Note: the PDK is modified. The flow below ran on ASAP7 with modified .lib files, in which the cells' delays, pin capacitances and power were randomly rescaled. The results are therefore not those of the original ASAP7. The other PDK files (.lef, .gds, wire RC) are unchanged.

File: src/rtl/valet_pkg.sv
// Shared types and constants for the valet tip emitter: event classes, FSM states,
// tip amounts and the retrieval-time classifier.
package valet_pkg;

    typedef enum logic [1:0] {
        TIP_NONE    = 2'b00,
        TIP_REWARD  = 2'b01,
        TIP_PENALTY = 2'b10,
        TIP_BONUS   = 2'b11
    } tip_event_t;

    typedef enum logic [1:0] {
        ST_IDLE     = 2'b00,
        ST_TIMING   = 2'b01,
        ST_CLASSIFY = 2'b10,
        ST_EMIT     = 2'b11
    } valet_state_t;

    localparam logic signed [15:0] TIP_BONUS_AMT   = 16'sd25;
    localparam logic signed [15:0] TIP_REWARD_AMT  = 16'sd10;
    localparam logic signed [15:0] TIP_PENALTY_AMT = -16'sd10;

    typedef struct packed {
        tip_event_t         kind;
        logic signed [15:0] delta;
    } tip_result_t;

    // Earlier thresholds win: a time that is both <= bonus and >= slow is a bonus.
    function automatic tip_result_t classify_tip(
        input logic [31:0] t,
        input logic [31:0] bonus_cycles,
        input logic [31:0] fast_cycles,
        input logic [31:0] slow_cycles
    );
        tip_result_t r;
        r.kind  = TIP_NONE;
        r.delta = 16'sd0;
        if (t <= bonus_cycles) begin
            r.kind  = TIP_BONUS;
            r.delta = TIP_BONUS_AMT;
        end else if (t <= fast_cycles) begin
            r.kind  = TIP_REWARD;
            r.delta = TIP_REWARD_AMT;
        end else if (t >= slow_cycles) begin
            r.kind  = TIP_PENALTY;
            r.delta = TIP_PENALTY_AMT;
        end else begin
            r.kind  = TIP_NONE;
            r.delta = 16'sd0;
        end
        return r;
    endfunction

endpackage

File: src/rtl/retrieval_timer.sv
// Saturating 32-bit cycle counter with synchronous clear and count enable.
module retrieval_timer (
    input  logic        clk,
    input  logic        rst,
    input  logic        clr,
    input  logic        en,
    output logic [31:0] count
);

    logic [31:0] count_r;

    // Counter register: clear has priority, then count until all-ones and stick.
    always_ff @(posedge clk or posedge rst) begin
        if (rst) begin
            count_r <= 32'd0;
        end else if (clr) begin
            count_r <= 32'd0;
        end else if (en && (count_r != 32'hFFFF_FFFF)) begin
            count_r <= count_r + 32'd1;
        end else begin
            count_r <= count_r;
        end
    end

    assign count = count_r;

endmodule

File: src/rtl/valet_tip_emitter.sv
// Measures valet retrieval time and emits one classified tip event per retrieval
// over a valid/ready handshake. Define VALET_TIP_STATS_EN to enable evt_count.
module valet_tip_emitter
    import valet_pkg::*;
#(
    parameter logic [31:0] BONUS_CYCLES = 32'd50,
    parameter logic [31:0] FAST_CYCLES  = 32'd100,
    parameter logic [31:0] SLOW_CYCLES  = 32'd400
) (
    input  logic               clk,
    input  logic               rst,
    input  logic               req_start,
    input  logic               req_done,
    input  logic               req_abort,
    output logic               evt_valid,
    input  logic               evt_ready,
    output logic signed [15:0] tip_delta_out,
    output tip_event_t         tip_event_type_out,
    output logic [31:0]        retrieval_time_out,
    output logic               busy,
    output logic [7:0]         dropped_cnt,
    output logic [15:0]        evt_count
);

    valet_state_t       state_r;
    valet_state_t       state_s;
    logic               timer_clr_s;
    logic               timer_en_s;
    logic [31:0]        time_s;
    logic               handshake_s;
    tip_result_t        cls_s;

    logic               abort_r;
    logic               evt_valid_r;
    logic signed [15:0] tip_delta_r;
    tip_event_t         tip_type_r;
    logic [31:0]        time_r;
    logic               busy_r;
    logic [7:0]         dropped_r;

    retrieval_timer u_timer (
        .clk   (clk),
        .rst   (rst),
        .clr   (timer_clr_s),
        .en    (timer_en_s),
        .count (time_s)
    );

    assign handshake_s = evt_valid_r && evt_ready;
    assign cls_s       = classify_tip(time_r, BONUS_CYCLES, FAST_CYCLES, SLOW_CYCLES);

    // State register.
    always_ff @(posedge clk or posedge rst) begin
        if (rst) begin
            state_r <= ST_IDLE;
        end else begin
            state_r <= state_s;
        end
    end

    // Next-state and timer control; the timer also counts on the done/abort edge.
    always_comb begin
        state_s     = state_r;
        timer_clr_s = 1'b0;
        timer_en_s  = 1'b0;
        case (state_r)
            ST_IDLE: begin
                if (req_start) begin
                    state_s     = ST_TIMING;
                    timer_clr_s = 1'b1;
                end else begin
                    state_s = ST_IDLE;
                end
            end
            ST_TIMING: begin
                timer_en_s = 1'b1;
                if (req_done || req_abort) begin
                    state_s = ST_CLASSIFY;
                end else begin
                    state_s = ST_TIMING;
                end
            end
            ST_CLASSIFY: state_s = ST_EMIT;
            ST_EMIT: begin
                if (handshake_s) begin
                    state_s = ST_IDLE;
                end else begin
                    state_s = ST_EMIT;
                end
            end
            default: state_s = ST_IDLE;
        endcase
    end

    // Event payload: latch abort at end of timing, classify the captured time, hold until accepted.
    always_ff @(posedge clk or posedge rst) begin
        if (rst) begin
            abort_r     <= 1'b0;
            evt_valid_r <= 1'b0;
            tip_delta_r <= 16'sd0;
            tip_type_r  <= TIP_NONE;
            time_r      <= 32'd0;
        end else begin
            case (state_r)
                ST_TIMING: begin
                    abort_r <= req_abort && !req_done;
                    time_r  <= 32'd0;
                end
                ST_CLASSIFY: begin
                    evt_valid_r <= 1'b1;
                    time_r      <= time_s;
                    if (abort_r) begin
                        tip_type_r  <= TIP_NONE;
                        tip_delta_r <= 16'sd0;
                    end else begin
                        tip_type_r  <= classify_tip(time_s, BONUS_CYCLES, FAST_CYCLES, SLOW_CYCLES).kind;
                        tip_delta_r <= classify_tip(time_s, BONUS_CYCLES, FAST_CYCLES, SLOW_CYCLES).delta;
                    end
                end
                ST_EMIT: begin
                    if (handshake_s) begin
                        evt_valid_r <= 1'b0;
                        tip_delta_r <= 16'sd0;
                        tip_type_r  <= TIP_NONE;
                        time_r      <= 32'd0;
                    end else begin
                        evt_valid_r <= evt_valid_r;
                    end
                end
                default: begin
                    evt_valid_r <= 1'b0;
                    tip_delta_r <= 16'sd0;
                    tip_type_r  <= TIP_NONE;
                    time_r      <= 32'd0;
                end
            endcase
        end
    end

    // Registered busy flag and saturating count of start pulses seen outside IDLE.
    always_ff @(posedge clk or posedge rst) begin
        if (rst) begin
            busy_r    <= 1'b0;
            dropped_r <= 8'd0;
        end else begin
            busy_r <= (state_s != ST_IDLE);
            if (req_start && (state_r != ST_IDLE) && (dropped_r != 8'hFF)) begin
                dropped_r <= dropped_r + 8'd1;
            end else begin
                dropped_r <= dropped_r;
            end
        end
    end

`ifdef VALET_TIP_STATS_EN
    logic [15:0] evt_count_r;

    // Saturating count of accepted events.
    always_ff @(posedge clk or posedge rst) begin
        if (rst) begin
            evt_count_r <= 16'd0;
        end else if (handshake_s && (evt_count_r != 16'hFFFF)) begin
            evt_count_r <= evt_count_r + 16'd1;
        end else begin
            evt_count_r <= evt_count_r;
        end
    end

    assign evt_count = evt_count_r;
`else
    assign evt_count = 16'd0;
`endif

    assign evt_valid          = evt_valid_r;
    assign tip_delta_out      = tip_delta_r;
    assign tip_event_type_out = tip_type_r;
    assign retrieval_time_out = time_r;
    assign busy               = busy_r;
    assign dropped_cnt        = dropped_r;

endmodule

File: config.mk
export PLATFORM = asap7
export DESIGN_NAME = valet_tip_emitter
export DESIGN_NICKNAME = d
export VERILOG_FILES = /design/src/rtl/valet_pkg.sv /design/src/rtl/retrieval_timer.sv /design/src/rtl/valet_tip_emitter.sv
export SDC_FILE = /design/constraint.sdc
export NUM_CORES = 1
export LEC_CHECK = 0
export BC_NLDM_LIB_FILES = /design/modified/asap7sc7p5t_AO_RVT_FF_nldm_211120.lib /design/modified/asap7sc7p5t_INVBUF_RVT_FF_nldm_220122.lib /design/modified/asap7sc7p5t_OA_RVT_FF_nldm_211120.lib /design/modified/asap7sc7p5t_SIMPLE_RVT_FF_nldm_211120.lib /design/modified/asap7sc7p5t_SEQ_RVT_FF_nldm_220123.lib
export BUFFER_PORTS_ARGS = -buffer_cell BUFx2_ASAP7_75t_R
export CAP_MARGIN = 20
export CORE_MARGIN = 1
export CORE_UTILIZATION = 45
export CORNER = BC
export DETAILED_ROUTE_END_ITERATION = 8
export GPL_ROUTABILITY_DRIVEN = 0
export PLACE_DENSITY = 0.72
export SLEW_MARGIN = 40
export SYNTH_ARGS = -nofsm -noshare
export SYNTH_HDL_FRONTEND = slang
export SYNTH_SLANG_ARGS = --single-unit
File: constraint.sdc
# times in ps, capacitances in fF
create_clock -name clk -period 220 [get_ports clk]
set_input_delay 44 -clock clk [delete_from_list [all_inputs] [get_ports clk]]
set_output_delay 44 -clock clk [all_outputs]
set_load 1 [all_outputs]
File: asap7_excerpts/config.mk
# Excerpt of asap7/config.mk
# A value set with ?= is a default, which the design's own settings replace.
export DONT_USE_CELLS          = *x1p*_ASAP7* *xp*_ASAP7*
export DONT_USE_CELLS          += SDF* ICG*
export IO_PLACER_H             ?= M4
export IO_PLACER_V             ?= M5
export PLACE_DENSITY ?= 0.60
export MIN_ROUTING_LAYER       ?= M2
export MIN_CLK_ROUTING_LAYER   ?= M4
export MAX_ROUTING_LAYER       ?= M7
File: asap7_excerpts/tech.lef
# Excerpt of asap7/lef/asap7_tech_1x_201209.lef
LAYER M2
  TYPE ROUTING ;
  DIRECTION HORIZONTAL ;
  WIDTH 0.018 ;
  PITCH 0.045 0.036 ;
END M2
LAYER M3
  TYPE ROUTING ;
  DIRECTION VERTICAL ;
  PITCH 0.036 ;
  WIDTH 0.018 ;
END M3
LAYER M4
  TYPE ROUTING ;
  DIRECTION HORIZONTAL ;
  PITCH 0.048 ;
  WIDTH 0.024 ;
END M4
LAYER M5
  TYPE ROUTING ;
  DIRECTION VERTICAL ;
  PITCH 0.048 ;
  WIDTH 0.024 ;
END M5
LAYER M6
  TYPE ROUTING ;
  DIRECTION HORIZONTAL ;
  PITCH 0.064 ;
  WIDTH 0.032 ;
END M6
LAYER M7
  TYPE ROUTING ;
  DIRECTION VERTICAL ;
  PITCH 0.064 ;
  WIDTH 0.032 ;
  TYPE ROUTING ;
  DIRECTION VERTICAL ;
END M7
# Excerpt of asap7/lef/asap7sc7p5t_28_R_1x_220121a.lef
SITE asap7sc7p5t
  CLASS CORE ;
  SIZE 0.054 BY 0.270 ;
END asap7sc7p5t
File: asap7_excerpts/setRC.tcl
# Excerpt of asap7/setRC.tcl
# Resistance in kohm and capacitance in fF, per um of wire. Final timing uses extracted values instead.
set_layer_rc -layer M2 -resistance 4.62311E-02 -capacitance 1.84542E-01
set_layer_rc -layer M3 -resistance 3.63251E-02 -capacitance 1.53955E-01
set_layer_rc -layer M4 -resistance 2.03083E-02 -capacitance 1.89434E-01
set_layer_rc -layer M5 -resistance 1.93005E-02 -capacitance 1.71593E-01
set_layer_rc -layer M6 -resistance 1.18619E-02 -capacitance 1.76146E-01
set_layer_rc -layer M7 -resistance 1.25311E-02 -capacitance 1.47030E-01
set_wire_rc -signal -resistance 3.23151E-02 -capacitance 1.73323E-01
set_wire_rc -clock -resistance 5.13971E-02 -capacitance 1.44549E-01
File: asap7_excerpts/modified/cells.lib
/* modified .lib (not the original values) */
/* An excerpt, not the whole library; the values are the modified ones that the flow read. It holds,
   for a selection of cell families, the type with the most total area after synthesis of the first
   run. Some cells of the worst setup path after layout of the first run are included. Delay tables
   are given for some arcs of that path, cut to the rows and columns near its slews and loads. The
   other tables are samples, cut to their first index points. Units and nominal conditions, the same
   in each file, are given once. Everything else is left out. */
/* /design/modified/asap7sc7p5t_AO_RVT_FF_nldm_211120.lib (modified) */
library (asap7sc7p5t_AO_RVT_FF_nldm_211120) {
  delay_model : table_lookup;
  capacitive_load_unit (1,ff);
  leakage_power_unit : "1pW";
  time_unit : "1ps";
  voltage_unit : "1V";
  nom_voltage : 0.77;
  lu_table_template (delay_template_7x7_x1) {
    variable_1 : input_net_transition;
    variable_2 : total_output_net_capacitance;
  }
  cell (AO21x1_ASAP7_75t_R) {
    area : 0.08748;
    leakage_power () {
      value : 52.4897;
    }
    pin (Y) {
      direction : output;
      function : "(A1 * A2) + (B)";
      timing () {
        related_pin : "A1";
        timing_sense : positive_unate;
        timing_type : combinational;
        cell_rise (delay_template_7x7_x1) {
          index_1 ("5, 10");
          index_2 ("0.72, 1.44");
          values ( \
            "12.4286, 14.7214", \
            "13.3135, 15.6101" \
          );
        }
      }
    }
    pin (A1) {
      direction : input;
      capacitance : 0.632408;
    }
    pin (A2) {
      direction : input;
      capacitance : 0.646856;
    }
    pin (B) {
      direction : input;
      capacitance : 0.647152;
    }
  }
}
/* /design/modified/asap7sc7p5t_INVBUF_RVT_FF_nldm_220122.lib (modified) */
library (asap7sc7p5t_INVBUF_RVT_FF_nldm_211120) {
  lu_table_template (delay_template_7x7_x1) {
    variable_1 : input_net_transition;
    variable_2 : total_output_net_capacitance;
  }
  power_lut_template (power_template_7x7_x1) {
    variable_1 : input_transition_time;
    variable_2 : total_output_net_capacitance;
  }
  cell (BUFx2_ASAP7_75t_R) {
    area : 0.0729;
    leakage_power () {
      value : 112.202;
    }
    pin (Y) {
      direction : output;
      function : "A";
      timing () {
        related_pin : "A";
        timing_sense : positive_unate;
        timing_type : combinational;
        cell_rise (delay_template_7x7_x1) {
          index_1 ("5, 10, 20");
          index_2 ("1.44, 2.88");
          values ( \
            "7.95646, 9.3904", \
            "8.9125, 10.3428", \
            "10.6068, 12.0281" \
          );
        }
      }
      internal_power () {
        related_pin : "A";
        rise_power (power_template_7x7_x1) {
          index_1 ("5, 10, 20");
          index_2 ("1.44, 2.88");
          values ( \
            "0.25685, 0.268571", \
            "0.249162, 0.259368", \
            "0.242634, 0.249765" \
          );
        }
      }
    }
    pin (A) {
      direction : input;
      capacitance : 0.427011;
    }
  }
  cell (INVx1_ASAP7_75t_R) {
    area : 0.04374;
    leakage_power () {
      value : 26.093;
    }
    pin (Y) {
      direction : output;
      function : "!A";
      timing () {
        related_pin : "A";
        timing_sense : negative_unate;
        timing_type : combinational;
        cell_rise (delay_template_7x7_x1) {
          index_1 ("5, 10, 20");
          index_2 ("0.72, 1.44, 2.88");
          values ( \
            "4.06697, 5.61338, 8.64149", \
            "5.22433, 6.9302, 9.94468", \
            "6.86221, 9.12813, 12.6987" \
          );
        }
      }
    }
    pin (A) {
      direction : input;
      capacitance : 0.608507;
    }
  }
}
/* /design/modified/asap7sc7p5t_OA_RVT_FF_nldm_211120.lib (modified) */
library (asap7sc7p5t_OA_RVT_FF_nldm_211120) {
  lu_table_template (delay_template_7x7_x1) {
    variable_1 : input_net_transition;
    variable_2 : total_output_net_capacitance;
  }
  power_lut_template (power_template_7x7_x1) {
    variable_1 : input_transition_time;
    variable_2 : total_output_net_capacitance;
  }
  cell (OAI22x1_ASAP7_75t_R) {
    area : 0.1458;
    leakage_power () {
      value : 111.673;
    }
    pin (Y) {
      direction : output;
      function : "(!A1 * !A2) + (!B1 * !B2)";
      timing () {
        related_pin : "A1";
        timing_sense : negative_unate;
        timing_type : combinational;
        cell_rise (delay_template_7x7_x1) {
          index_1 ("5, 10, 20");
          index_2 ("0.72, 1.44, 2.88");
          values ( \
            "5.78346, 7.32883, 10.3088", \
            "6.63754, 8.17838, 11.1949", \
            "7.88767, 9.70905, 12.967" \
          );
        }
      }
      internal_power () {
        related_pin : "B2";
        when : "(!A1 * A2 * !B1)";
        rise_power (power_template_7x7_x1) {
          index_1 ("5, 10, 20");
          index_2 ("0.72, 1.44");
          values ( \
            "0.65532, 0.657059", \
            "0.64409, 0.644627", \
            "0.642064, 0.643366" \
          );
        }
      }
    }
    pin (A1) {
      direction : input;
      capacitance : 0.982065;
    }
    pin (A2) {
      direction : input;
      capacitance : 1.09486;
    }
    pin (B1) {
      direction : input;
      capacitance : 0.9056;
    }
    pin (B2) {
      direction : input;
      capacitance : 1.02439;
    }
  }
}
/* /design/modified/asap7sc7p5t_SIMPLE_RVT_FF_nldm_211120.lib (modified) */
library (asap7sc7p5t_SIMPLE_RVT_FF_nldm_250407) {
  lu_table_template (delay_template_7x7) {
    variable_1 : input_net_transition;
    variable_2 : total_output_net_capacitance;
  }
  cell (AND3x1_ASAP7_75t_R) {
    area : 0.08748;
    cell_leakage_power : 63.8375;
    leakage_power () {
      value : 63.8375;
    }
    pin (Y) {
      direction : output;
      function : "(A * B * C)";
      timing () {
        related_pin : "B";
        timing_sense : positive_unate;
        timing_type : combinational;
        cell_rise (delay_template_7x7) {
          index_1 ("10, 20, 40");
          index_2 ("2.88, 5.76, 11.52");
          values ( \
            "28.7319, 38.0144, 55.7071", \
            "30.9175, 40.1963, 57.9161", \
            "34.2498, 43.729, 61.5067" \
          );
        }
      }
    }
    pin (A) {
      direction : input;
      capacitance : 0.633722;
    }
    pin (B) {
      direction : input;
      capacitance : 0.594074;
    }
    pin (C) {
      direction : input;
      capacitance : 0.626054;
    }
  }
  cell (NAND2x1_ASAP7_75t_R) {
    area : 0.08748;
    cell_leakage_power : 53.3066;
    leakage_power () {
      value : 53.3066;
    }
    pin (Y) {
      direction : output;
      function : "(!A) + (!B)";
      timing () {
        related_pin : "A";
        timing_sense : negative_unate;
        timing_type : combinational;
        cell_rise (delay_template_7x7) {
          index_1 ("5, 10");
          index_2 ("0.72, 1.44, 2.88");
          values ( \
            "6.2815, 7.90333, 11.0559", \
            "7.60912, 9.24064, 12.4147" \
          );
        }
      }
    }
    pin (A) {
      direction : input;
      capacitance : 0.917133;
    }
    pin (B) {
      direction : input;
      capacitance : 0.918467;
    }
  }
  cell (NOR2x1_ASAP7_75t_R) {
    area : 0.08748;
    cell_leakage_power : 44.9554;
    leakage_power () {
      value : 44.9554;
    }
    pin (Y) {
      direction : output;
      function : "(!A * !B)";
    }
    pin (A) {
      direction : input;
      capacitance : 1.22017;
    }
    pin (B) {
      direction : input;
      capacitance : 1.23669;
    }
  }
  cell (NOR3x1_ASAP7_75t_R) {
    area : 0.16038;
    pin (Y) {
      direction : output;
      function : "(!A * !B * !C)";
      timing () {
        related_pin : "B";
        timing_sense : negative_unate;
        timing_type : combinational;
        cell_rise (delay_template_7x7) {
          index_1 ("20, 40");
          index_2 ("1.44, 2.88");
          values ( \
            "15.6524, 20.5755", \
            "18.7821, 24.6023" \
          );
        }
        cell_fall (delay_template_7x7) {
          index_1 ("40, 80, 160");
          index_2 ("0.72, 1.44, 2.88");
          values ( \
            "18.6565, 21.8678, 27.4968", \
            "24.3223, 28.5755, 35.7733", \
            "32.5407, 37.9148, 47.2953" \
          );
        }
      }
      timing () {
        related_pin : "C";
        timing_sense : negative_unate;
        timing_type : combinational;
        cell_rise (delay_template_7x7) {
          index_1 ("20, 40");
          index_2 ("0.72, 1.44, 2.88");
          values ( \
            "13.2924, 15.8074, 20.4988", \
            "15.5343, 18.3949, 23.6053" \
          );
        }
      }
    }
    pin (A) {
      direction : input;
      capacitance : 1.60746;
    }
    pin (B) {
      direction : input;
      capacitance : 1.56407;
    }
    pin (C) {
      direction : input;
      capacitance : 1.52006;
    }
  }
  cell (OR3x1_ASAP7_75t_R) {
    area : 0.08748;
    cell_leakage_power : 52.4208;
    leakage_power () {
      value : 52.4208;
    }
    pin (Y) {
      direction : output;
      function : "(A) + (B) + (C)";
    }
    pin (A) {
      direction : input;
      capacitance : 0.477197;
    }
    pin (B) {
      direction : input;
      capacitance : 0.447627;
    }
    pin (C) {
      direction : input;
      capacitance : 0.471776;
    }
  }
  cell (OR4x1_ASAP7_75t_R) {
    area : 0.10206;
    pin (Y) {
      direction : output;
      function : "(A) + (B) + (C) + (D)";
      timing () {
        related_pin : "D";
        timing_sense : positive_unate;
        timing_type : combinational;
        cell_fall (delay_template_7x7) {
          index_1 ("10, 20, 40");
          index_2 ("2.88, 5.76, 11.52");
          values ( \
            "25.049, 30.9119, 41.3587", \
            "26.1693, 32.0216, 42.4801", \
            "28.0234, 33.9257, 44.3962" \
          );
        }
      }
    }
    pin (A) {
      direction : input;
      capacitance : 0.479559;
    }
    pin (B) {
      direction : input;
      capacitance : 0.447961;
    }
    pin (C) {
      direction : input;
      capacitance : 0.447004;
    }
    pin (D) {
      direction : input;
      capacitance : 0.460223;
    }
  }
  cell (TIEHIx1_ASAP7_75t_R) {
    area : 0.04374;
    cell_leakage_power : 0.847549;
    leakage_power () {
      value : 0.847549;
    }
    pin (H) {
      direction : output;
      function : "1";
    }
  }
  cell (XNOR2x2_ASAP7_75t_R) {
    area : 0.16038;
    cell_leakage_power : 117.317;
    leakage_power () {
      value : 117.317;
    }
    pin (Y) {
      direction : output;
      function : "(A * B) + (!A * !B)";
      timing () {
        related_pin : "A";
        timing_sense : non_unate;
        timing_type : combinational;
        cell_rise (delay_template_7x7) {
          index_1 ("5, 10");
          index_2 ("1.44, 2.88, 5.76");
          values ( \
            "19.9059, 22.0826, 25.9906", \
            "21.0151, 23.197, 27.101" \
          );
        }
      }
    }
    pin (A) {
      direction : input;
      capacitance : 0.898259;
    }
    pin (B) {
      direction : input;
      capacitance : 0.841902;
    }
  }
}
/* /design/modified/asap7sc7p5t_SEQ_RVT_FF_nldm_220123.lib (modified) */
library (asap7sc7p5t_SEQ_RVT_FF_nldm_220123) {
  lu_table_template (delay_template_7x7) {
    variable_1 : input_net_transition;
    variable_2 : total_output_net_capacitance;
  }
  power_lut_template (passive_power_template_7x1) {
    variable_1 : input_transition_time;
  }
  cell (DFFASRHQNx1_ASAP7_75t_R) {
    area : 0.37908;
    leakage_power () {
      value : 123.936;
    }
    pin (QN) {
      direction : output;
      function : "IQN";
      timing () {
        related_pin : "CLK";
        timing_sense : non_unate;
        timing_type : rising_edge;
        cell_fall (delay_template_7x7) {
          index_1 ("5, 10, 20, 40");
          index_2 ("2.88, 5.76");
          values ( \
            "37.4053, 45.1119", \
            "38.6356, 46.3399", \
            "40.8793, 48.584", \
            "44.1894, 51.9003" \
          );
        }
      }
    }
    pin (CLK) {
      direction : input;
      capacitance : 0.538373;
      internal_power () {
        when : "(!D * !RESETN * !SETN * !QN)";
        rise_power (passive_power_template_7x1) {
          index_1 ("5, 10, 20");
          values ( \
            "0.44154, 0.435151, 0.428963" \
          );
        }
      }
    }
    pin (D) {
      direction : input;
      capacitance : 0.667069;
    }
    pin (RESETN) {
      direction : input;
      capacitance : 0.859113;
    }
    pin (SETN) {
      direction : input;
      capacitance : 1.24597;
    }
    ff (IQN,IQNN) {
      clear : "!SETN";
      clocked_on : "CLK";
      next_state : "!D";
      preset : "!RESETN";
    }
  }
}
The following results are with the modified .lib, not the original.
Word-level counts from Yosys, hierarchy flattened
Cells that the tools add are included.
{"block": "classes", "add_sub_neg": 2, "mul": 0, "n_div": 0, "n_lt_le_gt_ge": 3, "eq_ne": 6, "shift": 0, "n_mux": 22, "bitwise_logic": 1, "n_reduce_logical": 12}
{"cell": "$mux W32", "count": 3}
{"cell": "$pmux W32 S2", "count": 1}
{"cell": "$mux W18", "count": 3}
{"cell": "$pmux W16 S3", "count": 1}
{"cell": "$add A32 B1 Y32 const B", "count": 1}
{"cell": "$ge A32 B9 Y1 const B", "count": 1}
{"cell": "$le A32 B6 Y1 const B", "count": 1}
{"cell": "$le A32 B7 Y1 const B", "count": 1}
{"cell": "$mux W16", "count": 2}
{"cell": "$ne A32 B32 Y1 const B", "count": 1}
{"cell": "$add A8 B1 Y8 const B", "count": 1}
{"cell": "$mux W2", "count": 4}
{"cell": "$ne A8 B8 Y1 const B", "count": 1}
{"cell": "$pmux W2 S4", "count": 1}
{"cell": "$pmux W2 S3", "count": 1}
{"cell": "$reduce_bool A2 Y1", "count": 3}
{"cell": "$logic_and A1 B1 Y1", "count": 5}
{"cell": "$mux W1", "count": 5}
{"cell": "$eq A2 B2 Y1 const B", "count": 2}
{"cell": "$pmux W1 S3", "count": 1}
{"cell": "$eq A2 B1 Y1 const B", "count": 1}
{"cell": "$logic_not A2 Y1", "count": 1}
{"cell": "$ne A2 B2 Y1 const B", "count": 1}
{"cell": "$reduce_and A2 Y1", "count": 1}
{"cell": "3 further kinds", "count": 3}
{"block": "totals", "register_bits": 95, "latchBits": 0, "ram_bits": 0, "mem_bits_ro": 0, "input_bits": 6, "out_inout_bits": 76, "n_memories": 0}

Longest topological paths before layout
Gate-level depths: netlist of the first run.
{"block": "depth", "word_depth": 6, "ltp_mapped": 9, "depth_no_buf": 5}

By module
Synthesis of the first run repeated with hierarchy kept, for this count alone.
{"block": "hier_totals", "hier_cells": 475, "hier_area_um2": 66.368}
{"module": "valet_tip_emitter", "instances": 1, "cells_each": 243, "area_per_inst_um2": 34.861, "seq_area_each_um2": 18.954}
{"module": "retrieval_timer", "instances": 1, "cells_each": 232, "area_per_inst_um2": 31.507, "seq_area_each_um2": 12.131}

Worst setup path after synthesis of the first run
Ideal clock, no wire load.
{"block": "synth_timing", "path_type": "register to register", "from": "register u_timer.count_r[15] (netlist: u_timer.count[15])", "to": "register tip_delta_r[0] (netlist: tip_delta_out[0])", "arrival_ps": 173.8, "required_ps": 208.3, "path_slack_ps": 34.5, "path_stages_with_launch": 6, "path_buffers": 0, "period_less_slack_ps": 185.5, "cell_sequence": "DFFASRHQNx1 AND4x1 AND5x2 AND5x2 AND3x1 AO21x2"}
{"block": "synth_via", "elab_chain_cells": 5}
{"element": "start, declared", "line": "retrieval_timer.sv:10", "rtl": "logic [31:0] count_r;"}
{"element": "start signal, assigned", "line": "retrieval_timer.sv:19", "rtl": "count_r <= count_r + 32'd1;"}
{"element": "start signal, assigned", "line": "retrieval_timer.sv:21", "rtl": "count_r <= count_r;"}
{"element": "$le A32 B7 Y1", "line": "valet_pkg.sv:41", "rtl": "end else if (t <= fast_cycles) begin"}
{"element": "$mux W18", "line": "valet_pkg.sv:41"}
{"element": "$mux W18 (*)", "line": "valet_pkg.sv:38", "rtl": "if (t <= bonus_cycles) begin"}
{"element": "$mux W16 (*)", "line": "valet_tip_emitter.sv:112", "rtl": "if (abort_r) begin"}
{"element": "$pmux W16 S3 (*)", "line": "valet_tip_emitter.sv:104", "rtl": "case (state_r)"}
{"element": "end signal, assigned", "line": "valet_tip_emitter.sv:117", "rtl": "tip_delta_r <= classify_tip(time_s, BONUS_CYCLES, FAST_CYCLES, SLOW_CYCLES).delta;"}
{"element": "end, declared", "line": "valet_tip_emitter.sv:35", "rtl": "logic signed [15:0] tip_delta_r;"}
Every way passes the cells marked *; elsewhere a longest branch is shown, timed or not.
A chain may end at the register's enable or synchronous reset.

Final worst setup path of the first run
{"block": "layout_timing", "from": "register u_timer.count_r[3] (netlist: u_timer.count[3])", "to": "register u_timer.count_r[14] (netlist: u_timer.count[14])"}
{"block": "layout_via", "elab_chain_cells": 3}
{"element": "$add A32 B1 Y32 or $ne A32 B32 Y1 (tied branches)", "line": "retrieval_timer.sv:19, retrieval_timer.sv:18"}
{"element": "$mux W32 or $logic_and A1 B1 Y1 (tied branches)", "line": "retrieval_timer.sv:18", "rtl": "end else if (en && (count_r != 32'hFFFF_FFFF)) begin"}
{"element": "$mux W32 or $reduce_bool A2 Y1 (tied branches)"}
Several ways; a longest one is shown, not always the timed one. The select of a mux whose other input is x is not followed.

Use of the excerpt's cells after synthesis of the first run
{"cell_type": "DFFASRHQNx1", "count": 82, "total_area_um2": 31.085}
{"cell_type": "BUFx2", "count": 73, "total_area_um2": 5.322}
{"cell_type": "OAI22x1", "count": 33, "total_area_um2": 4.811}
{"cell_type": "INVx1", "count": 66, "total_area_um2": 2.887}
{"cell_type": "OR3x1", "count": 31, "total_area_um2": 2.712}
{"cell_type": "AND3x1", "count": 21, "total_area_um2": 1.837}
{"cell_type": "AO21x1", "count": 16, "total_area_um2": 1.400}
{"cell_type": "OR4x1", "count": 13, "total_area_um2": 1.327}
{"cell_type": "NOR2x1", "count": 11, "total_area_um2": 0.962}
{"cell_type": "NOR3x1", "count": 6, "total_area_um2": 0.962}
{"cell_type": "NAND2x1", "count": 8, "total_area_um2": 0.700}
{"cell_type": "XNOR2x2", "count": 4, "total_area_um2": 0.642}
{"cell_type": "TIEHIx1", "count": 1, "total_area_um2": 0.044}
{"cell_type": "other types (23)", "count": 104, "total_area_um2": 12.495}
{"cell_type": "total", "count": 469, "total_area_um2": 67.185}

Slew, load and delay along the final worst setup path of the first run
With extracted wires. A load is pins plus wire; the timer also models wire resistance, so a delay can differ from the table's value at that load.
{"block": "layout_path_start", "path_type": "register to register", "launch_clk_at_ps": 28.7}
{"cell_type": "DFFASRHQNx1", "arc": "CLK -> QN", "edges": "rise -> fall", "wire_delay_in_ps": 0.0, "in_slew_ps": 12.3, "fanout": 5, "output_load_fF": 4.04, "cell_delay_ps": 42.1}
{"cell_type": "OR4x1", "arc": "D -> Y", "edges": "fall -> fall", "wire_delay_in_ps": 0.2, "in_slew_ps": 27.2, "fanout": 9, "output_load_fF": 6.71, "cell_delay_ps": 33.5}
{"cell_type": "NOR3x1", "arc": "B -> Y", "edges": "fall -> rise", "wire_delay_in_ps": 1.9, "in_slew_ps": 31.5, "fanout": 3, "output_load_fF": 2.45, "cell_delay_ps": 21.2}
{"cell_type": "AND3x1", "arc": "B -> Y", "edges": "rise -> rise", "wire_delay_in_ps": 0.1, "in_slew_ps": 32.2, "fanout": 10, "output_load_fF": 7.61, "cell_delay_ps": 47.7}
{"cell_type": "NOR3x1", "arc": "B -> Y", "edges": "rise -> fall", "wire_delay_in_ps": 0.5, "in_slew_ps": 58.8, "fanout": 1, "output_load_fF": 1.64, "cell_delay_ps": 25.9}
{"cell_type": "NOR3x1", "arc": "C -> Y", "edges": "fall -> rise", "wire_delay_in_ps": 0.1, "in_slew_ps": 27.5, "fanout": 1, "output_load_fF": 0.74, "cell_delay_ps": 14.2}
{"block": "layout_path_end", "arrival_ps": 216.3, "required_ps": 236.8, "path_slack_ps": 20.6}

The following results are with the modified .lib, not the original.
==> results_tabular.tex, run 1 <==
\begin{tabular}{lr}
\hline
Metric & Value \\
\hline
\multicolumn{2}{l}{\textbf{Status}} \\
\quad Outcome & complete, no violations \\
\multicolumn{2}{l}{\textbf{Timing}} \\
\quad Count of pins over their slew limit & 0 \\
\quad Post-layout minimum cycle time & 199 ps \\
\quad Share of the cycle needed by the critical path after routing & 90.6\% \\
\quad Hold Vio Cnt, Final & 0 \\
\quad Slew HR & 68.2\% \\
\quad Smallest setup slack after layout & 20.6 ps \\
\quad Total Negative Setup Slacks & 0 ps \\
\quad Finish-stage setup viols & 0 \\
\quad Min Hold Slack & 29.4 ps \\
\quad RSZ-0062 raised after global routing & no \\
\quad Worst-case clock skew & 2.23 ps \\
\quad Pin slew with the least headroom to its limit & 102 ps \\
\quad Achievable Freq & 5010 MHz \\
\multicolumn{2}{l}{\textbf{Routing}} \\
\quad Average via count per standard cell & 6.82 \\
\quad Vias post-DR & 4722 \\
\quad Remaining DRCs & 0 \\
\quad DRT Wirelength & 1.34 mm \\
\quad M2 Wirelength & 480 µm \\
\quad Drt initial violations & 96 \\
\quad Amount of wire on M4 after detailed routing & 152 µm \\
\quad Final antenna-violating net count & 0 \\
\quad Total length of routed M3 wires & 651 µm \\
\quad Pre-Repair DR Iteration Count & 4 \\
\quad Post-DR wirelength/cell & 1.94 µm \\
\multicolumn{2}{l}{\textbf{Clock tree}} \\
\quad TritonCTS Buffers & 9 \\
\quad CTS HTree Levels & 3 \\
\quad Number of gates resized after CTS & 0 \\
\quad CTS tree & done \\
\quad Postcts setup bufs & 0 \\
\quad Count of clock tree sinks & 82 \\
\quad CTS clk-pin slew, worst paths & 12 ps \\
\quad Quantity of hold-fixing buffers added after cts & 0 \\
\quad Clock root cell & BUFx4 \\
\quad Clk buf depth & 2 \\
\quad Clock latency reported for the late side of the worst-skew pair & 29 ps \\
\multicolumn{2}{l}{\textbf{Finish}} \\
\quad Final cell utilization of the core & 54.0\% \\
\quad Net total in the final layout & 606 \\
\quad Fraction of final layout cells sized beyond drive strength 1 & 28.3\% \\
\quad Finished layout cell area & 77.9 µm² \\
\quad Commonest cells after routing, fill and taps aside & DFFASRHQNx1, TIEHIx1, INVx1, BUFx2, BUFx3 \\
\quad Post-layout instance count excluding filler cells & 692 \\
\quad Antenna cell count & 0 \\
\quad Area Overhead vs Synth & 16.0\% \\
\quad \# fillers & 743 \\
\multicolumn{2}{l}{\textbf{Power and ir drop}} \\
\quad Clock group share of total power & 18.7\% \\
\quad Cell internal pwr & 1.42 mW \\
\quad Combinational share of power & 46.1\% \\
\quad Switching power as a share of total power & 34.9\% \\
\quad Total Power & 2.18 mW \\
\quad Seq pwr share & 35.1\% \\
\quad Static leakage & 33.4 nW \\
\quad Net Sw Power & 761 µW \\
\quad Worst-case vdd ir drop & 8.18 mV \\
\quad Total power per unit cell area & 28000 mW/mm² \\
\multicolumn{2}{l}{\textbf{GRT}} \\
\quad Overflow left after global routing & 0 \\
\quad Largest net degree at the start of global routing & 35 \\
\quad Global routing usage summed across all routing layers & 8.49\% \\
\quad Number of global-route vias before repair & 4439 \\
\quad First-pass GRT wire length & 2.14 mm \\
\multicolumn{2}{l}{\textbf{Floorplanning}} \\
\quad Core ar. & 144 µm² \\
\quad Number of placement rows & 44 \\
\quad I/O pin count & 82 \\
\quad Die area & 202 µm² \\
\quad Die height & 14.2 µm \\
\quad Effective utilization at floorplan & 46.5\% \\
\quad Die span in x & 14.2 µm \\
\multicolumn{2}{l}{\textbf{Setup path}} \\
\quad Critical path data arrival time & 216 ps \\
\quad Delay of the slowest cell on the worst path & 48 ps \\
\quad Required time worst endpoint & 237 ps \\
\quad Critical path's slowest cell & AND3x1 \\
\quad Worst-path fanout max & 10 \\
\quad CP Buf/Inv Count & 0 \\
\quad Worst setup EP type & flop \\
\quad Crit path launch type & flop \\
\quad Category of the critical setup timing path & reg2reg \\
\quad Worst path top cell family by delay & simple AND/OR/NAND/NOR gates \\
\quad Ordered list of cells on the worst path & OR4x1, NOR3x1, AND3x1, NOR3x1, NOR3x1 \\
\quad Worst path most repeated cell & NOR3x1 \\
\multicolumn{2}{l}{\textbf{Synthesis}} \\
\quad Register bit count reported by yosys & 82 \\
\quad Synth Warn \# & 1 \\
\quad Share of async-settable or async-resettable flops after synthesis & 100\% \\
\quad Cell area after synthesis & 67.2 µm² \\
\quad Primary FF master, synth & DFFASRHQNx1 \\
\quad Cell types occupying the most area after synthesis & DFFASRHQNx1, BUFx2, OAI22x1 \\
\quad Portion of the post-synthesis area used by sequential elements & 46.3\% \\
\quad Yosys top cell by area & DFFASRHQNx1 \\
\quad Mean instance size in the synthesized netlist & 0.143 µm² \\
\quad Count of cell types in the netlist & 36 \\
\quad Synthesized instance count & 469 \\
\quad Top cell type's share of synthesized area & 46.3\% \\
\multicolumn{2}{l}{\textbf{Placement}} \\
\quad DP Cell Count & 677 \\
\quad \# port buffers & 65 \\
\quad HPWL reported at the end of detailed placement & 997 µm \\
\quad Placement-stage cell area & 76.1 µm² \\
\quad Placement Setup Slack & 25.4 ps \\
\multicolumn{2}{l}{\textbf{Flow run}} \\
\quad Reported max-cap violation count & 0 \\
\multicolumn{2}{l}{\textbf{Hold path}} \\
\quad Path category of the worst min-delay check & reg2reg \\
\hline
\end{tabular}
## power by group through the flow
stage | Clock, mW | Sequential, mW | Combinational (mW)
4_1_cts | 0.414 | 0.766 | 1.01
6_report | 0.408 | 0.765 | 1.01
3_3_place_gp | 0 | 0.774 | 1.00
3_5_place_dp | 0 | 0.777 | 1.01
5_1_grt | 0.431 | 0.771 | 1.05
2_1_floorplan | 0 | 0.760 | 0.878
## state kept, by name, indices dropped and copies added, names as in the netlist
register            count
tip_delta_out           5
abort_r                 1
evt_valid               1
state_r                 2
dropped_cnt             8
retrieval_time_out     32
busy                    1
u_timer.count          32
## logic make-up after synthesis
family | after synthesis | synth area share [%]
DFF | 82 | 46.3
and+or+nand+nor | 135 | 20.2
AOI/OAI and AO/OA | 103 | 19.5
buffers and inverters | 143 | 12.9
other | 2 | 0.130
xor gates and xnor gates | 4 | 0.955
## Yosys cell counts, drive strengths merged (2+ instances only)
master     instances
OR3               31
BUF               77
INV               66
NAND2              8
AND4               7
AO21              18
NOR3               6
OR5                9
AO31               2
OAI21             16
XNOR2              4
OR4               13
AND2              13
AOI221             2
AOI22              2
AOI211             2
OR2                9
NOR2              11
AND5               6
OA21               8
AOI21              8
OA211              9
AND3              21
DFFASRHQN         82
OAI22             33
## final timing paths
kind	from	endpoint	slack (ps)	depth (start not counted)
max	u_timer.count[3]	u_timer.count[14]	21	5
min	retrieval_time_out[11]	retrieval_time_out[11]	29	1
max reg2reg	u_timer.count[3]	u_timer.count[14]	21	5
min reg2reg	retrieval_time_out[11]	retrieval_time_out[11]	29	1
max in group asynchronous	rst	dropped_cnt[5]	137	3
min in group asynchronous	rst	u_timer.count[8]	33	2
## metal layers
metal / GRT usage [%] / part of all wire, % / up-vias
M1: - / - / 1732
M2: 19.6 / 36 / 2585
M3: 16.0 / 48 / 340
M4: 3.03 / 11 / 63
M5: 3.28 / 4.2 / 2
M6: 0 / 0 / 0
M7: 0 / 0 / -
## final cells by class
type | count | area, µm² | area share [%]
Clock buffer | 13 | 1.62 | 2.08
Clock inverter | 2 | 0.175 | 0.225
Inverter | 66 | 2.90 | 3.72
Multi-Input combinational cell | 242 | 27.3 | 35.1
Sequential cell | 82 | 31.1 | 39.9
Tap cell | 88 | 2.57 | 3.29
Tie cell | 98 | 4.29 | 5.50
Timing Repair Buffer | 101 | 7.95 | 10.2
## worst reg2reg max path, delay by kind of cell (launching register included)
family,cells,stage delay (ps)
flip-flops,1,42
AND/OR/NAND/NOR,5,145
No activity file was read; power rests on OpenSTA's default activity.
==> inputs of run 2 (changes only) <==
--- a/config.mk
+++ b/config.mk
@@ -13,7 +13,7 @@
 export CORNER = BC
 export DETAILED_ROUTE_END_ITERATION = 8
 export GPL_ROUTABILITY_DRIVEN = 0
-export PLACE_DENSITY = 0.72
+export PLACE_DENSITY = 0.73
 export SLEW_MARGIN = 40
 export SYNTH_ARGS = -nofsm -noshare
 export SYNTH_HDL_FRONTEND = slang
The following results are with the modified .lib, not the original.
==> run 2 against run 1 <==
Net effect: sequential cell count did not move; clock power fell by 5%; critical path depth did not move.
==> results_tabular.tex, run 2 (synthesis gave the netlist of run 1 again) <==
\begin{tabular}{lr}
\hline
Metric & Value \\
\hline
\multicolumn{2}{l}{\textbf{GRT}} \\
\quad Largest net degree at the start of global routing & 83 \\
\quad Overflow left after global routing & 0 \\
\quad Global routing usage summed across all routing layers & 8.43\% \\
\quad First-pass GRT wire length & 2.15 mm \\
\quad Number of global-route vias before repair & 4324 \\
\multicolumn{2}{l}{\textbf{Setup path}} \\
\quad Required time worst endpoint & 236 ps \\
\quad Worst setup EP type & flop \\
\quad Critical path data arrival time & 214 ps \\
\quad Register-to-register path setup slack & 23 ps \\
\quad Category of the critical setup timing path & reg2reg \\
\quad Worst-path fanout max & 6 \\
\quad Crit path launch type & flop \\
\multicolumn{2}{l}{\textbf{Finish}} \\
\quad Antenna cell count & 0 \\
\quad Net total in the final layout & 606 \\
\quad Finished layout cell area & 77.7 µm² \\
\quad Fraction of final layout cells sized beyond drive strength 1 & 28.1\% \\
\quad Post-layout instance count excluding filler cells & 690 \\
\quad Area Overhead vs Synth & 15.7\% \\
\quad Commonest cells after routing, fill and taps aside & DFFASRHQNx1, TIEHIx1, INVx1, BUFx2, BUFx3 \\
\multicolumn{2}{l}{\textbf{Floorplanning}} \\
\quad Die height & 14.2 µm \\
\quad Number of placement rows & 44 \\
\quad I/O pin count & 82 \\
\quad Die span in x & 14.2 µm \\
\quad Core ar. & 144 µm² \\
\quad Die area & 202 µm² \\
\quad Effective utilization at floorplan & 46.5\% \\
\multicolumn{2}{l}{\textbf{Clock tree}} \\
\quad Count of clock tree sinks & 82 \\
\quad CTS tree & done \\
\quad Number of gates resized after CTS & 0 \\
\quad Clock root cell & BUFx4 \\
\quad CTS clk-pin slew, worst paths & 11 ps \\
\quad TritonCTS Buffers & 9 \\
\quad Postcts setup bufs & 0 \\
\quad Clock latency reported for the late side of the worst-skew pair & 28 ps \\
\quad Quantity of hold-fixing buffers added after cts & 0 \\
\quad Clk buf depth & 2 \\
\quad CTS HTree Levels & 3 \\
\multicolumn{2}{l}{\textbf{Routing}} \\
\quad Drt initial violations & 69 \\
\quad Pre-Repair DR Iteration Count & 3 \\
\quad Final antenna-violating net count & 0 \\
\quad Average via count per standard cell & 6.90 \\
\quad Vias post-DR & 4760 \\
\quad Post-DR wirelength/cell & 1.93 µm \\
\quad Remaining DRCs & 0 \\
\quad DRT Wirelength & 1.33 mm \\
\multicolumn{2}{l}{\textbf{Power and ir drop}} \\
\quad Static leakage & 33.5 nW \\
\quad Cell internal pwr & 1.41 mW \\
\quad Combinational share of power & 46.2\% \\
\quad Clock group share of total power & 18.0\% \\
\quad Worst-case vdd ir drop & 8.89 mV \\
\quad Switching power as a share of total power & 34.7\% \\
\quad Total power per unit cell area & 27800 mW/mm² \\
\quad Net Sw Power & 751 µW \\
\quad Seq pwr share & 35.8\% \\
\multicolumn{2}{l}{\textbf{Timing}} \\
\quad Post-layout minimum cycle time & 197 ps \\
\quad Hold Vio Cnt, Final & 0 \\
\quad Pin slew with the least headroom to its limit & 114 ps \\
\quad Achievable Freq & 5070 MHz \\
\quad Count of pins over their slew limit & 0 \\
\quad Worst-case clock skew & 1.70 ps \\
\quad RSZ-0062 raised after global routing & no \\
\quad Share of the cycle needed by the critical path after routing & 89.6\% \\
\quad Slew HR & 64.4\% \\
\quad Finish-stage setup viols & 0 \\
\quad Total Negative Setup Slacks & 0 ps \\
\multicolumn{2}{l}{\textbf{Hold path}} \\
\quad Path category of the worst min-delay check & in2async \\
\multicolumn{2}{l}{\textbf{Placement}} \\
\quad Placement-stage cell area & 76.1 µm² \\
\quad \# port buffers & 65 \\
\quad HPWL reported at the end of detailed placement & 980 µm \\
\quad DP Cell Count & 677 \\
\multicolumn{2}{l}{\textbf{Flow run}} \\
\quad Reported max-cap violation count & 0 \\
\multicolumn{2}{l}{\textbf{Status}} \\
\quad Outcome & complete, no violations \\
\hline
\end{tabular}
## run 2: changes by cell type in the layout (fill, tap and decap cells not counted), sizes merged
cell / change
INV: -2
## run 2: per-layer routing
layer | routed length [µm] | track usage [%]
M5 | 51 | 3.28
M4 | 160 | 2.73
M7 | 0 | 0
M3 | 641 | 16.2
M2 | 476 | 19.3
M6 | 0 | 0
## run 2: power by group through the flow
stage	Combinational (mW)	Clock, mW	Sequential [mW]
2_1_floorplan	0.878	0	0.760
3_3_place_gp	0.995	0	0.782
3_5_place_dp	1.00	0	0.785
4_1_cts	1.00	0.393	0.774
5_1_grt	1.04	0.411	0.780
6_report	1.00	0.389	0.773
## run 2: critical path, stage by stage (launching register included)
cell and delay (ps):
DFFASRHQNx1 43, AND4x1 31, AND5x2 38, AND5x2 36, AND3x1 24, AO21x2 14
## run 2: final timing paths
check                                            start                     end  depth (start not counted)
worst max-delay path                 u_timer.count[13]        tip_delta_out[0]                          5
worst max register to register       u_timer.count[13]        tip_delta_out[0]                          5
min in group clk                retrieval_time_out[25]  retrieval_time_out[25]                          1
worst min-delay path                               rst          dropped_cnt[6]                          3
max in group asynchronous                          rst       u_timer.count[27]                          3
worst min register to register  retrieval_time_out[25]  retrieval_time_out[25]                          1
## run 2: layout make-up
cell class	count	area, µm²
Clock buffer	13	1.62
Fill cell	774	66.6
Inverter	66	2.90
Multi-Input combinational cell	242	27.3
Sequential cell	82	31.1
Tap cell	88	2.57
Tie cell	98	4.29
Timing Repair Buffer	101	7.95
## run 2: stage by stage
stage	hold WS [ps]	power [mW]	utilization [%]	setup WS, ps
after floorplan	28.0	1.64	-	34.5
after global placement	29.1	1.78	52.7	27.2
after detailed placement	29.0	1.79	52.7	25.8
after CTS	29.0	2.17	53.9	23.9
after global routing	24.8	2.24	53.9	20.4
final	25.5	2.16	53.9	22.8
==> inputs of run 3 (changes only) <==
--- a/config.mk
+++ b/config.mk
@@ -9,11 +9,12 @@
 export BUFFER_PORTS_ARGS = -buffer_cell BUFx2_ASAP7_75t_R
 export CAP_MARGIN = 20
 export CORE_MARGIN = 1
-export CORE_UTILIZATION = 45
+export CORE_UTILIZATION = 58
 export CORNER = BC
 export DETAILED_ROUTE_END_ITERATION = 8
 export GPL_ROUTABILITY_DRIVEN = 0
-export PLACE_DENSITY = 0.73
+export PLACE_DENSITY = 0.88
+export RECOVER_POWER = 100
 export SLEW_MARGIN = 40
 export SYNTH_ARGS = -nofsm -noshare
 export SYNTH_HDL_FRONTEND = slang
The following results are with the modified .lib, not the original.
==> run 3 against run 2 <==
Net effect: sequential share of layout area is 0.28 points higher; critical path depth unchanged; non-clock buffer count shrank 1; largest power group unchanged; maximum frequency down 1.9%; clock power rose by 6.4%; cell area is 0.69% lower; sequential power decreased by 1%; via count up 1.1%.
==> results_tabular.tex, run 3 (synthesis gave the netlist of run 1 again) <==
\begin{tabular}{lr}
\hline
Metric & Value \\
\hline
\multicolumn{2}{l}{\textbf{Status}} \\
\quad Outcome & complete, no violations \\
\multicolumn{2}{l}{\textbf{Timing}} \\
\quad Achievable Freq & 4980 MHz \\
\quad Worst-case clock skew & 3.28 ps \\
\quad Smallest setup slack after layout & 19.1 ps \\
\quad Hold Vio Cnt, Final & 0 \\
\quad Slew HR & 56.7\% \\
\quad Count of pins over their slew limit & 0 \\
\quad RSZ-0062 raised after global routing & no \\
\quad Total Negative Setup Slacks & 0 ps \\
\quad Finish-stage setup viols & 0 \\
\quad Pin slew with the least headroom to its limit & 139 ps \\
\quad Post-layout minimum cycle time & 201 ps \\
\quad Share of the cycle needed by the critical path after routing & 91.3\% \\
\multicolumn{2}{l}{\textbf{Finish}} \\
\quad Area Overhead vs Synth & 14.9\% \\
\quad Antenna cell count & 0 \\
\quad \# fillers & 564 \\
\quad Net total in the final layout & 605 \\
\quad Fraction of final layout cells sized beyond drive strength 1 & 28.0\% \\
\quad Commonest cells after routing, fill and taps aside & DFFASRHQNx1, TIEHIx1, BUFx2, INVx1, OAI22x1 \\
\multicolumn{2}{l}{\textbf{Setup path}} \\
\quad Ordered list of cells on the worst path & AND4x1, AND5x1, AND5x2, AND3x1, AO21x2 \\
\quad Worst-path fanout max & 4 \\
\quad Required time worst endpoint & 238 ps \\
\quad Worst setup EP type & flop \\
\quad Crit path launch type & flop \\
\quad Category of the critical setup timing path & reg2reg \\
\quad Critical path data arrival time & 218 ps \\
\quad Delay of the slowest cell on the worst path & 45 ps \\
\quad Critical path's slowest cell & AND5x1 \\
\multicolumn{2}{l}{\textbf{Floorplanning}} \\
\quad Die area & 163 µm² \\
\quad Effective utilization at floorplan & 59.7\% \\
\quad Core ar. & 113 µm² \\
\quad I/O pin count & 82 \\
\quad Die span in x & 12.8 µm \\
\quad Die height & 12.8 µm \\
\quad Number of placement rows & 39 \\
\multicolumn{2}{l}{\textbf{Routing}} \\
\quad Remaining DRCs & 0 \\
\quad Final antenna-violating net count & 0 \\
\quad Vias post-DR & 4811 \\
\quad Average via count per standard cell & 7.05 \\
\quad DRT Wirelength & 1.31 mm \\
\quad Post-DR wirelength/cell & 1.92 µm \\
\quad Pre-Repair DR Iteration Count & 6 \\
\quad Drt initial violations & 122 \\
\multicolumn{2}{l}{\textbf{Clock tree}} \\
\quad Quantity of hold-fixing buffers added after cts & 0 \\
\quad Clock latency reported for the late side of the worst-skew pair & 29 ps \\
\quad Clock root cell & BUFx4 \\
\quad Clk buf depth & 2 \\
\quad Count of clock tree sinks & 82 \\
\quad CTS clk-pin slew, worst paths & 13 ps \\
\quad CTS HTree Levels & 3 \\
\quad Postcts setup bufs & 0 \\
\quad Number of gates resized after CTS & 0 \\
\quad CTS tree & done \\
\quad TritonCTS Buffers & 9 \\
\multicolumn{2}{l}{\textbf{Placement}} \\
\quad \# port buffers & 65 \\
\quad Placement Setup Slack & 28.9 ps \\
\quad HPWL reported at the end of detailed placement & 955 µm \\
\multicolumn{2}{l}{\textbf{GRT}} \\
\quad Overflow left after global routing & 0 \\
\quad First-pass GRT wire length & 2.11 mm \\
\quad Global routing usage summed across all routing layers & 9.90\% \\
\quad Largest net degree at the start of global routing & 45 \\
\quad Number of global-route vias before repair & 4402 \\
\multicolumn{2}{l}{\textbf{Flow run}} \\
\quad Reported max-cap violation count & 0 \\
\multicolumn{2}{l}{\textbf{Power and ir drop}} \\
\quad Static leakage & 32.6 nW \\
\quad Total power per unit cell area & 28100 mW/mm² \\
\quad Worst-case vdd ir drop & 19.1 mV \\
\multicolumn{2}{l}{\textbf{Hold path}} \\
\quad Path category of the worst min-delay check & reg2reg \\
\hline
\end{tabular}
==> run 3: cell types whose count changed in the layout (fill, tap and decap cells not counted), sizes merged <==
| cell | before | now |
|---|---|---|
| INV | 66 | 70 |
| BUF | 114 | 112 |
==> run 3: metrics by stage <==
| step | utilization [%] | hold WS, ps | instances | total power [mW] | cell area (µm²) |
|---|---|---|---|---|---|
| floorplan | - | 28.0 | 565 | 1.64 | 71.4 |
| global placement | 67.3 | 29.0 | 666 | 1.77 | 75.8 |
| detailed placement | 67.3 | 29.1 | 666 | 1.79 | 75.8 |
| CTS | 69.0 | 28.1 | 682 | 2.19 | 77.7 |
| global route | 68.6 | 29.8 | 682 | 2.23 | 77.2 |
| finish | 68.6 | 29.0 | 682 | 2.17 | 77.2 |
==> run 3: worst max-delay path: cells and delay by family (launching register included) <==
| family | cells | cell delay (ps) |
|---|---|---|
| AOI/OAI and AO/OA | 1 | 13 |
| DFF | 1 | 43 |
| and+or+nand+nor | 4 | 132 |
==> run 3: power by group <==
group / switching (mW) / internal [mW]
sequential: 0.0695 / 0.696
combinational: 0.507 / 0.485
clock: 0.203 / 0.210
==> run 3: layer usage <==
layer  wire length [µm]  vias up  GRT usage, %  part of all wire (%)
M3                  657      412          20.0                    50
M1                    -     1731             -                     -
M4                  171       50          2.94                    13
M6                    0        0             0                     0
M7                    0        -             0                     0
M5                   43        0          3.21                   3.3
M2                  435     2618          22.6                    33
==> run 3: final cells by class <==
type,count,area [µm²],area share (%)
Clock buffer,12,1.50,1.95
Clock inverter,4,0.365,0.472
Inverter,66,2.89,3.74
Multi-Input combinational cell,242,27.2,35.2
Sequential cell,82,31.1,40.3
Tap cell,78,2.27,2.95
Tie cell,98,4.29,5.55
Timing Repair Buffer,100,7.64,9.90
==> run 3: path summary, 6_finish.rpt <==
path                       depth (start not counted)                   from               endpoint  slack (ps)
setup / recovery                                   5      u_timer.count[31]       tip_delta_out[0]          19
hold / removal                                     1  retrieval_time_out[4]  retrieval_time_out[4]          29
hold reg to reg                                    1  retrieval_time_out[4]  retrieval_time_out[4]          29
setup reg to reg                                   5      u_timer.count[31]       tip_delta_out[0]          19
min in group asynchronous                          2                    rst         dropped_cnt[3]          45
max in group asynchronous                          3                    rst      u_timer.count[25]          93
